`src/rtl/rand_arb_pkg.sv`:
```
// Shared types and constants for the rand32 arbiter slice.
package rand_arb_pkg;

  typedef enum logic [1:0] {
    IDLE = 2'd0,
    WAIT = 2'd1,
    RESP = 2'd2
  } state_e;

  localparam int CNT_W = 4;

endpackage

```
`src/rtl/rand32_arbiter_if.sv`:
```
// Client/generator bundle of the rand32 arbiter; master = client+generator side, slave = arbiter.
interface rand32_arbiter_if #(
  parameter int NUM_CLIENTS = 4
) ();

  logic [NUM_CLIENTS-1:0] REQ_VALID;
  logic [NUM_CLIENTS-1:0] REQ_READY;
  logic [NUM_CLIENTS-1:0] RESP_VALID;
  logic [NUM_CLIENTS-1:0] RESP_READY;
  logic [31:0]            RESP_DATA;
  logic                   RAND_REQ;
  logic [31:0]            RAND_DATA;
  logic                   BUSY;

  modport master (
    output REQ_VALID, RESP_READY, RAND_DATA,
    input  REQ_READY, RESP_VALID, RESP_DATA, RAND_REQ, BUSY
  );

  modport slave (
    input  REQ_VALID, RESP_READY, RAND_DATA,
    output REQ_READY, RESP_VALID, RESP_DATA, RAND_REQ, BUSY
  );

endinterface

```
`src/rtl/rr_pick.sv`:
```
// Combinational round-robin picker: first requester after the last winner, wrapping around.
module rr_pick #(
  parameter int NUM_CLIENTS = 4,
  parameter int IDX_W       = $clog2(NUM_CLIENTS)
) (
  input  logic [NUM_CLIENTS-1:0] req_i,
  input  logic [IDX_W-1:0]       last_i,
  output logic [NUM_CLIENTS-1:0] gnt_o,
  output logic [IDX_W-1:0]       idx_o,
  output logic                   any_o
);

  logic [IDX_W-1:0] cand_s;

  // Scan offsets 1..NUM_CLIENTS from last; the last winner is checked only after everyone else.
  always_comb begin
    gnt_o  = '0;
    idx_o  = '0;
    any_o  = 1'b0;
    cand_s = '0;
    for (int off = 1; off <= NUM_CLIENTS; off++) begin
      cand_s = IDX_W'((int'(last_i) + off) % NUM_CLIENTS);
      if (!any_o && req_i[cand_s]) begin
        any_o         = 1'b1;
        idx_o         = cand_s;
        gnt_o[cand_s] = 1'b1;
      end else begin
        any_o = any_o;
      end
    end
  end

endmodule

```
`src/rtl/rand32_arbiter.sv`:
```
// Shares one 32-bit random generator among NUM_CLIENTS requesters, one transaction at a time.
module rand32_arbiter
  import rand_arb_pkg::*;
#(
  parameter int NUM_CLIENTS = 4,
  parameter int LATENCY     = 1
) (
  input  logic           CLK,
  input  logic           RESET,
  rand32_arbiter_if.slave bus
);

  localparam int IDX_W = $clog2(NUM_CLIENTS);

  state_e                 state_q, state_d;
  logic [CNT_W-1:0]       cnt_q, cnt_d;
  logic [IDX_W-1:0]       winner_q, winner_d;
  logic [IDX_W-1:0]       last_q, last_d;
  logic [31:0]            resp_data_q, resp_data_d;

  logic [NUM_CLIENTS-1:0] pick_gnt_s;
  logic [IDX_W-1:0]       pick_idx_s;
  logic                   pick_any_s;
  logic [NUM_CLIENTS-1:0] req_ready_s;
  logic [NUM_CLIENTS-1:0] resp_valid_s;
  logic                   rand_req_s;

  rr_pick #(
    .NUM_CLIENTS (NUM_CLIENTS),
    .IDX_W       (IDX_W)
  ) u_pick (
    .req_i  (bus.REQ_VALID),
    .last_i (last_q),
    .gnt_o  (pick_gnt_s),
    .idx_o  (pick_idx_s),
    .any_o  (pick_any_s)
  );

  // Next-state and handshake outputs of the grant/wait/respond sequence.
  always_comb begin
    state_d      = state_q;
    cnt_d        = cnt_q;
    winner_d     = winner_q;
    last_d       = last_q;
    resp_data_d  = resp_data_q;
    req_ready_s  = '0;
    resp_valid_s = '0;
    rand_req_s   = 1'b0;
    case (state_q)
      IDLE: begin
        if (pick_any_s) begin
          req_ready_s = pick_gnt_s;
          rand_req_s  = 1'b1;
          winner_d    = pick_idx_s;
          cnt_d       = CNT_W'(LATENCY);
          state_d     = WAIT;
        end else begin
          state_d = IDLE;
        end
      end
      WAIT: begin
        // Generator word is valid in the cycle the count reaches 1.
        if (cnt_q <= CNT_W'(1)) begin
          resp_data_d = bus.RAND_DATA;
          cnt_d       = CNT_W'(0);
          state_d     = RESP;
        end else begin
          cnt_d = cnt_q - CNT_W'(1);
        end
      end
      RESP: begin
        resp_valid_s[winner_q] = 1'b1;
        if (bus.RESP_READY[winner_q]) begin
          last_d  = winner_q;
          state_d = IDLE;
        end else begin
          state_d = RESP;
        end
      end
      default: begin
        state_d = IDLE;
        cnt_d   = CNT_W'(0);
      end
    endcase
  end

  // State, counter, winner/last and response-data registers.
  always_ff @(posedge CLK or negedge RESET) begin
    if (!RESET) begin
      state_q     <= IDLE;
      cnt_q       <= CNT_W'(0);
      winner_q    <= IDX_W'(0);
      last_q      <= IDX_W'(NUM_CLIENTS - 1);
      resp_data_q <= 32'h0000_0000;
    end else begin
      state_q     <= state_d;
      cnt_q       <= cnt_d;
      winner_q    <= winner_d;
      last_q      <= last_d;
      resp_data_q <= resp_data_d;
    end
  end

  // Grant strobes are combinational from IDLE, so reset must mask them directly.
  assign bus.REQ_READY  = req_ready_s & {NUM_CLIENTS{RESET}};
  assign bus.RAND_REQ   = rand_req_s & RESET;
  assign bus.RESP_VALID = resp_valid_s;
  assign bus.RESP_DATA  = resp_data_q;
  assign bus.BUSY       = (state_q != IDLE);

endmodule

```
`src/flat_wrapper.sv`:
```
// flat-port wrapper written by rule: the top's interface ports become plain ports
module rand32_arbiter_flat import rand_arb_pkg::*;
#(
  parameter int NUM_CLIENTS = 4,
  parameter int LATENCY     = 1
)
  (CLK, RESET, bus_REQ_VALID, bus_RESP_READY, bus_RAND_DATA, bus_REQ_READY, bus_RESP_VALID, bus_RESP_DATA, bus_RAND_REQ, bus_BUSY);
  rand32_arbiter_if #(.NUM_CLIENTS(NUM_CLIENTS)) bus_i ();
  input  logic CLK;
  input  logic RESET;
  input wire logic [$bits(bus_i.REQ_VALID)-1:0] bus_REQ_VALID;
  input wire logic [$bits(bus_i.RESP_READY)-1:0] bus_RESP_READY;
  input wire logic [$bits(bus_i.RAND_DATA)-1:0] bus_RAND_DATA;
  output wire logic [$bits(bus_i.REQ_READY)-1:0] bus_REQ_READY;
  output wire logic [$bits(bus_i.RESP_VALID)-1:0] bus_RESP_VALID;
  output wire logic [$bits(bus_i.RESP_DATA)-1:0] bus_RESP_DATA;
  output wire logic [$bits(bus_i.RAND_REQ)-1:0] bus_RAND_REQ;
  output wire logic [$bits(bus_i.BUSY)-1:0] bus_BUSY;
  assign bus_i.REQ_VALID = bus_REQ_VALID;
  assign bus_i.RESP_READY = bus_RESP_READY;
  assign bus_i.RAND_DATA = bus_RAND_DATA;
  assign bus_REQ_READY = bus_i.REQ_READY;
  assign bus_RESP_VALID = bus_i.RESP_VALID;
  assign bus_RESP_DATA = bus_i.RESP_DATA;
  assign bus_RAND_REQ = bus_i.RAND_REQ;
  assign bus_BUSY = bus_i.BUSY;
  rand32_arbiter #(.NUM_CLIENTS(NUM_CLIENTS), .LATENCY(LATENCY)) u_core (.CLK(CLK), .RESET(RESET), .bus(bus_i));
endmodule
```
`config.mk`:
```
export PLATFORM = asap7
export DESIGN_NAME = rand32_arbiter_flat
export DESIGN_NICKNAME = d
export VERILOG_FILES = /design/src/rtl/rand_arb_pkg.sv /design/src/rtl/rand32_arbiter_if.sv /design/src/rtl/rr_pick.sv /design/src/rtl/rand32_arbiter.sv /design/src/flat_wrapper.sv
export SDC_FILE = /design/constraint.sdc
export NUM_CORES = 1
export LEC_CHECK = 0
export BUFFER_PORTS_ARGS = -buffer_cell BUFx2_ASAP7_75t_R
export CELL_PAD_IN_SITES_DETAIL_PLACEMENT = 1
export CELL_PAD_IN_SITES_GLOBAL_PLACEMENT = 1
export CORE_MARGIN = 1.5
export CORE_UTILIZATION = 41
export CORNER = TC
export CTS_BUF_LIST = BUFx4_ASAP7_75t_R BUFx8_ASAP7_75t_R
export DETAILED_ROUTE_END_ITERATION = 7
export PLACE_DENSITY = 0.89
export SLEW_MARGIN = 0
export SYNTH_ARGS = -nofsm -noshare
export SYNTH_HDL_FRONTEND = slang
export SYNTH_SLANG_ARGS = --single-unit
```
`constraint.sdc`:
```
# times in ps, capacitances in fF
create_clock -name CLK -period 280 [get_ports CLK]
set_input_delay 14 -clock CLK [delete_from_list [all_inputs] [get_ports CLK]]
set_output_delay 14 -clock CLK [all_outputs]
set_load 1 [all_outputs]
```
After elaboration in Yosys (flattened, before gate mapping) --
Index checks and enable logic that the tools add are counted.
Word-level totals: flip-flop bits (word level) 42, input bits 42, output and inout port bits 42, logic and storage cells 92
Cells by class: add/subtract/negate cells 5, magnitude comparators 11, eq/ne operators 4, mux-type cells 44, bitwise logic cells 6, reduce and logical (&&, ||, !) cells 17
Operators with widths (count):
- 4-bit 2-to-1 mux | 9
- 1-bit 2-to-1 mux | 17
- 2-bit by 3-bit less-than comparator with 1-bit output, second input constant | 5
- 2-bit 2-to-1 mux | 6
- 4-bit OR | 3
- 4-bit one-hot mux with 3 select lines | 1
- 1-bit binary-select mux with 2-bit select | 5
- 1-bit demux with 2-bit select | 5
- 2-bit by 1-bit greater-or-equal comparator with 1-bit output, second input constant | 5
- 1-bit logical AND | 8
- 2-bit AND reduction | 4
- 2-bit one-hot mux with 3 select lines | 1
- 2-bit by 1-bit adder with 2-bit output, second input constant | 2
- 2-bit adder, second input constant | 2
- 4-bit AND | 1
- 4-bit by 1-bit less-or-equal comparator with 1-bit output, second input constant | 1
- 2-bit by 1-bit != test with 1-bit output, second input constant | 2
- 4-bit by 1-bit subtractor with 4-bit output, second input constant | 1
- 1-bit logical NOT | 3
- 2-bit by 1-bit equality test with 1-bit output, second input constant | 1
- 2-bit equality test, second input constant | 1
- 2-bit logical NOT | 1
- 2-bit nonzero test | 1
- 1-bit AND | 1
- 1-bit inverter | 1

Depth between registers and ports, before layout --
Gate-level depths: netlist of the first run.
word-level depth 16, depth in mapped cells 7, depth with buffers taken out 4

By module --
A second synthesis of the first run with hierarchy kept.
Second synthesis, totals: cells, all modules 239, area, all modules 33.286 µm²
Modules (own cells, without submodules):
- rand32_arbiter | times used 1, cells each 206, area an instance 29.889 µm², sequential area each 15.921 µm²
- rr_pick | times used 1, cells each 33, area an instance 3.397 µm², sequential area each 0.000 µm²

Worst setup path before layout of the first run --
Ideal clock, no wire load.
path kind reg-to-reg, start register u_core.cnt_q[1], end register u_core.cnt_q[1], setup time 18.5 ps, arrival 207.4 ps, data required time 261.5 ps, path slack 54.1 ps, cell stages (with the launch flop) 5, path buffers 0, clock period less this slack 225.9 ps, cells stage by stage DFFASRHQNx1 > AND3x4 > OR5x1 > OA211x2 > INVx2
Between the ends: cells in the longest elaborated chain, start to end 3, elaborated cells on any way between the ends 4, those cells by class 1 x add/sub; 1 x order compare; 2 x mux
Ends and longest elaborated chain:
- start: declaration | RTL line rand32_arbiter.sv:16 | logic [CNT_W-1:0] cnt_q, cnt_d;
- start signal: assignment | RTL line rand32_arbiter.sv:97 | cnt_q <= cnt_d;
- 4-bit by 1-bit subtractor with 4-bit output or 4-bit by 1-bit less-or-equal comparator with 1-bit output (tied branches) | RTL line rand32_arbiter.sv:68, rand32_arbiter.sv:63
- 4-bit 2-to-1 mux * | RTL line rand32_arbiter.sv:63 | if (cnt_q <= CNT_W'(1)) begin
- 4-bit one-hot mux with 3 select lines * | RTL line rand32_arbiter.sv:49 | case (state_q)
Mark *: on every way between the ends. The rest lies on a longest branch, timed or not. A chain may end at the register's enable or synchronous reset.

Worst setup path in the final report of the first run --
start register u_core.state_q[0], end output bus_REQ_READY[2]
Between the ends: cells in the longest elaborated chain, start to end 3
Ends and longest elaborated chain:
- start: declaration | RTL line rand32_arbiter.sv:15 | state_e state_q, state_d;
- start signal: assignment | RTL line rand32_arbiter.sv:96 | state_q <= state_d;
- 2-bit logical NOT | RTL line rand32_arbiter.sv:49
- 4-bit 2-to-1 mux | RTL line rand32_arbiter.sv:49
- 4-bit AND | RTL line rand32_arbiter.sv:105 | assign bus.REQ_READY = req_ready_s & {NUM_CLIENTS{RESET}};
- end: declaration | RTL line flat_wrapper.sv:14 | output wire logic [$bits(bus_i.REQ_READY)-1:0] bus_REQ_READY;
No other way between the ends.

==> results of run 1 <==
## where the power goes
part	internal, mW	leakage [nW]	switching [mW]	total, mW
Sequential	0.297	7.17	0.0791	0.376
Combinational	0.315	24.6	0.297	0.612
Clock	0.0469	0.989	0.0600	0.107
Total	0.659	32.8	0.436	1.09
## registers in the layout (all words and copies together), names as in the netlist
name	cells
u_core.bus.RESP_DATA	32
u_core.cnt_q	4
u_core.winner_q	2
u_core.state_q	2
u_core.last_q	2
## final cells by class
cell class	instances	share of cell area, %
Sequential cell	42	33.1
Multi-Input combinational cell	132	26.8
Clock inverter	2	0.303
Tie cell	42	3.82
Inverter	48	4.46
Clock buffer	6	1.43
Tap cell	64	3.88
Timing Repair Buffer	166	26.2
## tightest hold or removal path, stage by stage
cell	delay [ps]
BUFx2	13
INVx1	7
OA21x2	22
OA22x2	22
## metrics by stage
| step | setup WS, ps | area (um2) |
|---|---|---|
| floorplan | 54.1 | 34.7 |
| global placement | 32.1 | 41.4 |
| detailed placement | 25.8 | 41.4 |
| CTS | 1.92 | 47.6 |
| global route | -4.22 | 48.1 |
| finish | 2.15 | 48.1 |
## final timing paths
| check | endpoint | slack, ps |
|---|---|---|
| max in group asynchronous | u_core.last_q[0] | 208 |
| hold / removal | u_core.last_q[1] | 4 |
| setup / recovery | bus_REQ_READY[2] | 2 |
| min in group asynchronous | u_core.bus.RESP_DATA[10] | 8 |
| setup reg to reg | u_core.bus.RESP_DATA[26] | 8 |
| hold reg to reg | u_core.cnt_q[3] | 62 |
## kinds of logic (layout without fill, tap and decap cells)
kind of cell	count (synthesis)	count (layout)	share of synthesized area (%)
simple gates	74	74	21.8
buf+inv	62	222	12.3
compound gates	58	58	17.4
other cells	1	42	0.133
flops	42	42	48.4
## cells in the mapped netlist
| cell type | n |
|---|---|
| AND2x2 | 3 |
| AND2x4 | 1 |
| AND3x1 | 3 |
| AND3x2 | 2 |
| AND3x4 | 3 |
| AND4x2 | 2 |
| AO21x1 | 39 |
| AO22x1 | 1 |
| AOI211x1 | 1 |
| AOI21x1 | 5 |
| BUFx12f | 3 |
| BUFx2 | 3 |
| BUFx3 | 4 |
| BUFx4f | 1 |
| BUFx6f | 3 |
| DFFASRHQNx1 | 42 |
| INVx1 | 46 |
| INVx2 | 2 |
| NAND2x1 | 9 |
| NOR2x1 | 37 |
| NOR3x1 | 1 |
| OA211x2 | 5 |
| OA21x2 | 4 |
| OA222x2 | 1 |
| OA22x2 | 1 |
| OAI21x1 | 1 |
| OR2x2 | 3 |
| OR3x1 | 4 |
| OR4x1 | 4 |
| OR4x2 | 1 |
| OR5x1 | 1 |
| TIEHIx1 | 1 |
## timing repair
action,CTS,global route
endpoints found under the setup margin,3,3
hold buffers,66,0
setup buffers,7,4
resized for setup,0,2
hold endpoints to repair,73,0
## per-layer routing
layer | global-route usage (%) | part of all wire, % | wire length (um)
M2 | 18.7 | 36 | 358
M3 | 17.6 | 49 | 480
M4 | 3.21 | 11 | 104
M5 | 2.68 | 4.3 | 42
M6 | 0 | 0 | 0
M7 | 0 | 0 | 0
==> metrics.txt, run 1 <==
cell count along the critical path 5; Syn Area/Cell 0.139 um2; critical path's slowest cell DFFASRHQNx1; Routed WL 986 um; crit path launch type flop; setup_tns 0 ps; fillcell total 642; synthesized cell area 32.9 um2; largest net degree at the start of global routing 43; drt drc 0; CTS Buffer Depth 2; post-detailed-route via-to-cell ratio 5.96; Synth Register Bits 42; WP buf/inv 2; gr usage total 8.64%; Final #Nets ~480; Iter 0 DRT Violations 98; final worst path period need 278 ps; vias in the first global route 2,918; Slew Limit Fails 0; Routed WL per cell around 2.0 um; Routed Antenna Nets 0; hold path startpoint bus_RESP_READY[1]; # clock sinks 42; CP Capture Type primary output; final setup violating endpoints 0; Synth area leader DFFASRHQNx1; global route overflow 0; Core ar. ~77 um2; multi-input logic area 12.9 um2; crit-path max FO 9; io pins between 80 and 90; Tot Pwr 1.09 mW; Critical Path RT 266 ps; critical path, cell by cell BUFx6f > AND3x4 > AND2x4 > AND4x2 > BUFx2; Reg2Reg Launch Point u_core.state_q[0]; worst hold path type in2reg; DIE WIDTH 12.0 um; yosys warns 1; CTS tree built; CTS clk-pin slew, worst paths 24 ps; Register Area 15.9 um2; most frequent cells in the layout 149 x BUFx2, 45 x INVx1, 42 x DFFASRHQNx1, 42 x TIEHIx1, 39 x AO21x1; worst slew pin tran 129 ps; H-tree levels 2; post-synthesis sequential area ratio between 40% and 50%; peak supply drop 5720 uV; final hold vios 0; Non-Filler Instances 502; Placed Cells 417; period utilization 99.2%; clk_skew 2.96 ps; initial core utilization 42.7%; Worst Setup SP u_core.state_q[0]; ratio of cells with drive above 1 in the final layout 46.3%; DP HPWL 618 um; commonest non-fill, non-tap cell in the layout BUFx2; CTS root buf BUFx4; Rows 32; TritonRoute pass-1 iters 4; full die area roughly 140 um2; Mapped Cells 237; arrival time worst endpoint 264 ps; Hold Path Cell Cnt 4; later-pin clock latency in the skew report roughly 57 ps; max-cap viol count 0; Power Dens Cells roughly 23,000 mW/mm2; main area contributors after synthesis DFFASRHQNx1 48%, AO21x1 10%, NOR2x1 9.8%, INVx1 6.1%, BUFx12f 2.4%; Inserted Diodes 0; reg2reg path depth 7; Final Util 62.4%; Synth cell types 32; via count 2,991; die height 12.0 um; P&R area growth vs syn 46.1%; post-synth top area share between 40% and 50%; status completed; Static Leak roughly 33 nW; first-pass GRT wire length 1.53 mm; fmax 3.60 GHz; CP Class reg2out; PortBufs 83; GP Congestion ~0.52; CTS Buf Count 5; Largest stage delay, worst path 67 ps; crit-path leading delay family simple AND/OR/NAND/NOR gates; relative slew slack slightly below 60%; Hold WS 3.83 ps
No activity file was read; power rests on OpenSTA's default activity.
==> inputs of run 2 (changes only) <==
- REMOVE_ABC_BUFFERS: unset -> 1
==> metrics.txt, run 2 (synthesis gave the netlist of run 1 again) <==
relative slew slack 60.9%; routed length on M2 329 um; fillcell total 636; CTS root buf BUFx4; CTS Buf Count 5; final worst path period need 271 ps; reg2reg path depth 5; crit path launch type flop; Comb pwr share 55.7%; global route overflow 0; Tot Pwr 1.07 mW; setup_tns 0 ps; # clock sinks 42; TritonRoute pass-1 iters 4; flip-flop count of the largest register after layout 32; Final #Nets 477; worst slew pin tran 125 ps; Switching Share about two fifths; via count just under 3,000; final hold vios 0; Placed Cells 418; crit-path max FO 5; Hold Path Cell Cnt 4; first-pass GRT wire length 1.42 mm; clock power share 9.5%; Slew Limit Fails 0; Inserted Diodes 0; largest net degree at the start of global routing 43; drt drc 0; Routed WL 911 um; arrival time worst endpoint between 200 and 300 ps; peak supply drop 7200 uV; RSZ-0062 raised after global routing false; CP Class reg2out; Hold WS 0.106 ps; CP Capture Type primary output; fmax 3.69 GHz; Core ar. roughly 77 um2; initial core utilization 42.7%; DP HPWL between 600 and 700 um; Routed WL per cell 1.82 um; Routed Antenna Nets 0; status completed; commonest non-fill, non-tap cell in the layout BUFx2; die height around 12 um; CTS Buffer Depth 2; internal power 654 uW; ratio of cells with drive above 1 in the final layout 46.3%; worst hold path type in2reg; Iter 0 DRT Violations 57; switching pwr 420 uW; clk_skew 2.91 ps; Power Dens Cells 22,500 mW/mm2; share of power burned in registers 34.8%; later-pin clock latency in the skew report 56 ps; io pins 84; P&R area growth vs syn 45.4%; max-cap viol count 0; M4 WL 82 um; CTS tree built; period utilization a little over nine tenths; final setup violating endpoints 0; Rows 32; vias in the first global route ~2,900; Critical Path RT 266 ps; DIE WIDTH 12.0 um; full die area 143 um2; Static Leak 32.4 nW; most frequent cells in the layout 148 x BUFx2, 44 x INVx1, 42 x DFFASRHQNx1, 42 x TIEHIx1, 39 x AO21x1; GP Congestion 0.501; PortBufs 83; Non-Filler Instances 500; CTS clk-pin slew, worst paths around 24 ps; gr usage total under 10%; H-tree levels 2; Routed M3 length 455 um; post-detailed-route via-to-cell ratio slightly below 6
[run 2: changes by cell type in the layout (fill, tap and decap cells not counted)]
| cell | change |
|---|---|
| BUFx2 | -1 |
| INVx3 | +1 |
| INVx4 | -1 |
| BUFx8 | -1 |
| INVx1 | -1 |
| BUFx4 | +2 |
| BUFx6f | -1 |
[run 2: worst paths after layout]
check | from | endpoint | slack [ps]
min in group asynchronous | RESET | u_core.state_q[0] | 14
hold / removal | bus_RESP_READY[0] | u_core.last_q[1] | 0.1
max in group asynchronous | RESET | u_core.last_q[1] | 207
setup reg to reg | u_core.cnt_q[1] | u_core.bus.RESP_DATA[4] | 29
setup / recovery | u_core.state_q[1] | bus_REQ_READY[2] | 9
hold reg to reg | u_core.cnt_q[3] | u_core.cnt_q[3] | 57
[run 2: critical path, cell delays in order (launching register included)]
cell and delay (ps):
DFFASRHQNx1 63, BUFx3 26, AND3x4 32, AND2x4 25, AND4x2 34, BUFx2 19
[run 2: final cells by class]
| class | count | area, um2 | share of cell area, % |
|---|---|---|---|
| clock inverters | 1 | 0.0729 | 0.152 |
| clock buffers | 7 | 0.714 | 1.49 |
| well taps | 64 | 1.87 | 3.90 |
| tie cells | 42 | 1.84 | 3.84 |
| inverters | 48 | 2.16 | 4.51 |
| flip-flops and latches | 42 | 15.9 | 33.3 |
| repair buffers | 164 | 12.4 | 25.9 |
| multi-input cells | 132 | 12.9 | 27.0 |
[run 2: through the flow]
stage	area [um2]	worst slack, ps	utilization [%]
finish	47.8	9.02	62.1
global route	47.8	2.55	62.1
CTS	47.4	0.354	61.6
detailed placement	41.5	35.1	53.9
global placement	41.5	42.2	53.9
floorplan	32.8	15.7	-
[run 2: power by group through the flow]
stage / registers, mW / clock network [mW] / logic (mW)
floorplan: 0.378 / 0 / 0.370
global placement: 0.385 / 0 / 0.529
detailed placement: 0.387 / 0 / 0.539
CTS: 0.379 / 0.103 / 0.574
global route: 0.379 / 0.107 / 0.631
finish: 0.373 / 0.102 / 0.599
[run 2: repair_timing]
item                                    4_1_cts  5_1_grt
endpoints found under the hold margin        32        1
gates cloned                                  0        0
pin swaps                                     1        0
setup buffers                                 5        4
gates resized for setup                       1        1
hold buffers                                 64        1
endpoints found under the setup margin        4        5
[run 2: layer usage]
| layer | vias up | share of wire (%) | global-route usage [%] |
|---|---|---|---|
| M1 | 1100 | - | - |
| M6 | 0 | 0 | 0 |
| M4 | 50 | 9.0 | 2.52 |
| M2 | 1584 | 36 | 16.5 |
| M5 | 0 | 4.7 | 2.27 |
| M7 | - | 0 | 0 |
| M3 | 166 | 50 | 16.2 |
==> inputs of run 3 (changes only) <==
- CELL_PAD_IN_SITES_DETAIL_PLACEMENT: 1 -> unset
- CELL_PAD_IN_SITES_GLOBAL_PLACEMENT: 1 -> unset
- CORE_ASPECT_RATIO: unset -> 1.4
- CORE_UTILIZATION: 41 -> 45
- PLACE_DENSITY: 0.89 -> 0.79
==> metrics.txt, run 3 (synthesis gave the netlist of run 1 again) <==
status completed; period utilization roughly 96%; global route overflow 0; flip-flop count of the largest register after layout 32; setup_tns 0 ps; full die area ~130 um2; crit path launch type flop; first-pass GRT wire length approximately 1.3 mm; Critical Path RT 266 ps; routed length on M2 255 um; Iter 0 DRT Violations 52; internal power 674 uW; # clock sinks 42; Comb pwr share a little under three fifths; crit-path max FO 5; final hold vios 0; commonest non-fill, non-tap cell in the layout BUFx2; Switching Share 38.0%; CTS tree built; post-detailed-route via-to-cell ratio 5.51; final setup violating endpoints 0; fmax 3.71 GHz; CTS root buf BUFx4; Static Leak 33.2 nW; CTS Buffer Depth 2; clock power share around a tenth; CP Class reg2out; Power Dens Cells 22,300 mW/mm2; largest net degree at the start of global routing 43; Routed WL per cell 1.53 um; DP HPWL 534 um; Final Util 67.9%; initial core utilization 45.8%; relative slew slack 58.4%; M4 WL 95 um; share of power burned in registers between 30% and 40%; arrival time worst endpoint 256 ps; peak supply drop 5450 uV; die height ~13 um; Tot Pwr 1.09 mW; TritonRoute pass-1 iters 4; CTS clk-pin slew, worst paths approximately 23 ps; top sig layer M5; Routed WL 787 um; P&R area growth vs syn 48.1%; Routed Antenna Nets 0; RSZ-0062 raised after global routing false; Final #Nets 483; final worst path period need between 200 and 300 ps; clk_skew 2.50 ps; GP Congestion 0.562; later-pin clock latency in the skew report 56 ps; most frequent cells in the layout 149 x BUFx2, 46 x INVx1, 42 x DFFASRHQNx1, 42 x TIEHIx1, 39 x AO21x1; worst hold path type in2reg; CP Capture Type primary output; CTS Buf Count 5; Slew Limit Fails 0; Routed M3 length 386 um; DIE WIDTH 10.2 um; Rows 37; gr usage total under 10%; vias in the first global route 2,730; H-tree levels 2; worst slew pin tran 133 ps; drt drc 0; Inserted Diodes 0; io pins 84; switching pwr between 400 and 500 uW; via count approximately 2,800; max-cap viol count 0; FF-to-FF setup slack around 29 ps; Core ar. 71.7 um2; PortBufs 83; ratio of cells with drive above 1 in the final layout 46.6%
==> run 3: cell count changes in the layout (fill, tap and decap cells not counted), sizes merged <==
cell and delta:
BUF +6
==> run 3: worst max-delay path, stage by stage, from the launching register on <==
cell and delay [ps]:
DFFASRHQNx1 68, BUFx3 26, AND3x4 29, AND2x4 23
AND4x2 33, BUFx2 19
==> run 3: repair_timing <==
action,CTS,global route
cloned,0,0
endpoints found under the hold margin,71,0
setup buffers,8,7
hold buffers,66,0
pin swaps,0,2
gates resized for setup,0,1
setup endpoints to repair,4,4
==> run 3: path summary, 6_finish.rpt <==
check	cells past startpoint	endpoint	start
worst max-delay path	5	bus_REQ_READY[2]	u_core.state_q[1]
worst min-delay path	4	u_core.last_q[1]	bus_RESP_READY[1]
worst max register to register	5	u_core.bus.RESP_DATA[2]	u_core.cnt_q[1]
worst min register to register	1	u_core.cnt_q[3]	u_core.cnt_q[3]
max in group asynchronous	3	u_core.last_q[1]	RESET
min in group asynchronous	3	u_core.bus.RESP_DATA[14]	RESET
==> run 3: power by group through the flow <==
| stage | clock network (mW) | logic [mW] | registers [mW] |
|---|---|---|---|
| floorplan | 0 | 0.370 | 0.378 |
| CTS | 0.108 | 0.581 | 0.369 |
| finish | 0.107 | 0.608 | 0.371 |
| global placement | 0 | 0.526 | 0.380 |
| global route | 0.114 | 0.640 | 0.377 |
| detailed placement | 0 | 0.533 | 0.381 |
==> run 3: stage by stage <==
step | hold slack [ps] | area [um2] | std cells | setup WS (ps)
floorplan | -12.7 | 32.8 | 264 | 15.7
global placement | 38.7 | 41.7 | 427 | 39.7
detailed placement | 39.0 | 41.7 | 427 | 35.5
CTS | 4.31 | 48.0 | 509 | 2.48
global route | 3.02 | 48.7 | 516 | 1.60
finish | 5.63 | 48.7 | 516 | 10.2
==> run 3: area by class of cell <==
type                    count  area, um2
multi-input cells         132       12.9
clock inverters             1     0.0583
flip-flops and latches     42       15.9
fillers                   353       23.0
clock buffers               7      0.787
inverters                  48       2.13
well taps                  74       2.16
tie cells                  42       1.84
repair buffers            170       12.9
==> run 3: metal layers <==
layer  up-vias  global-route usage [%]
M1        1112                       -
M2        1493                    14.4
M3         196                    14.9
M4          42                    2.45
M5           0                    3.57
M6           0                       0
M7           -                       0
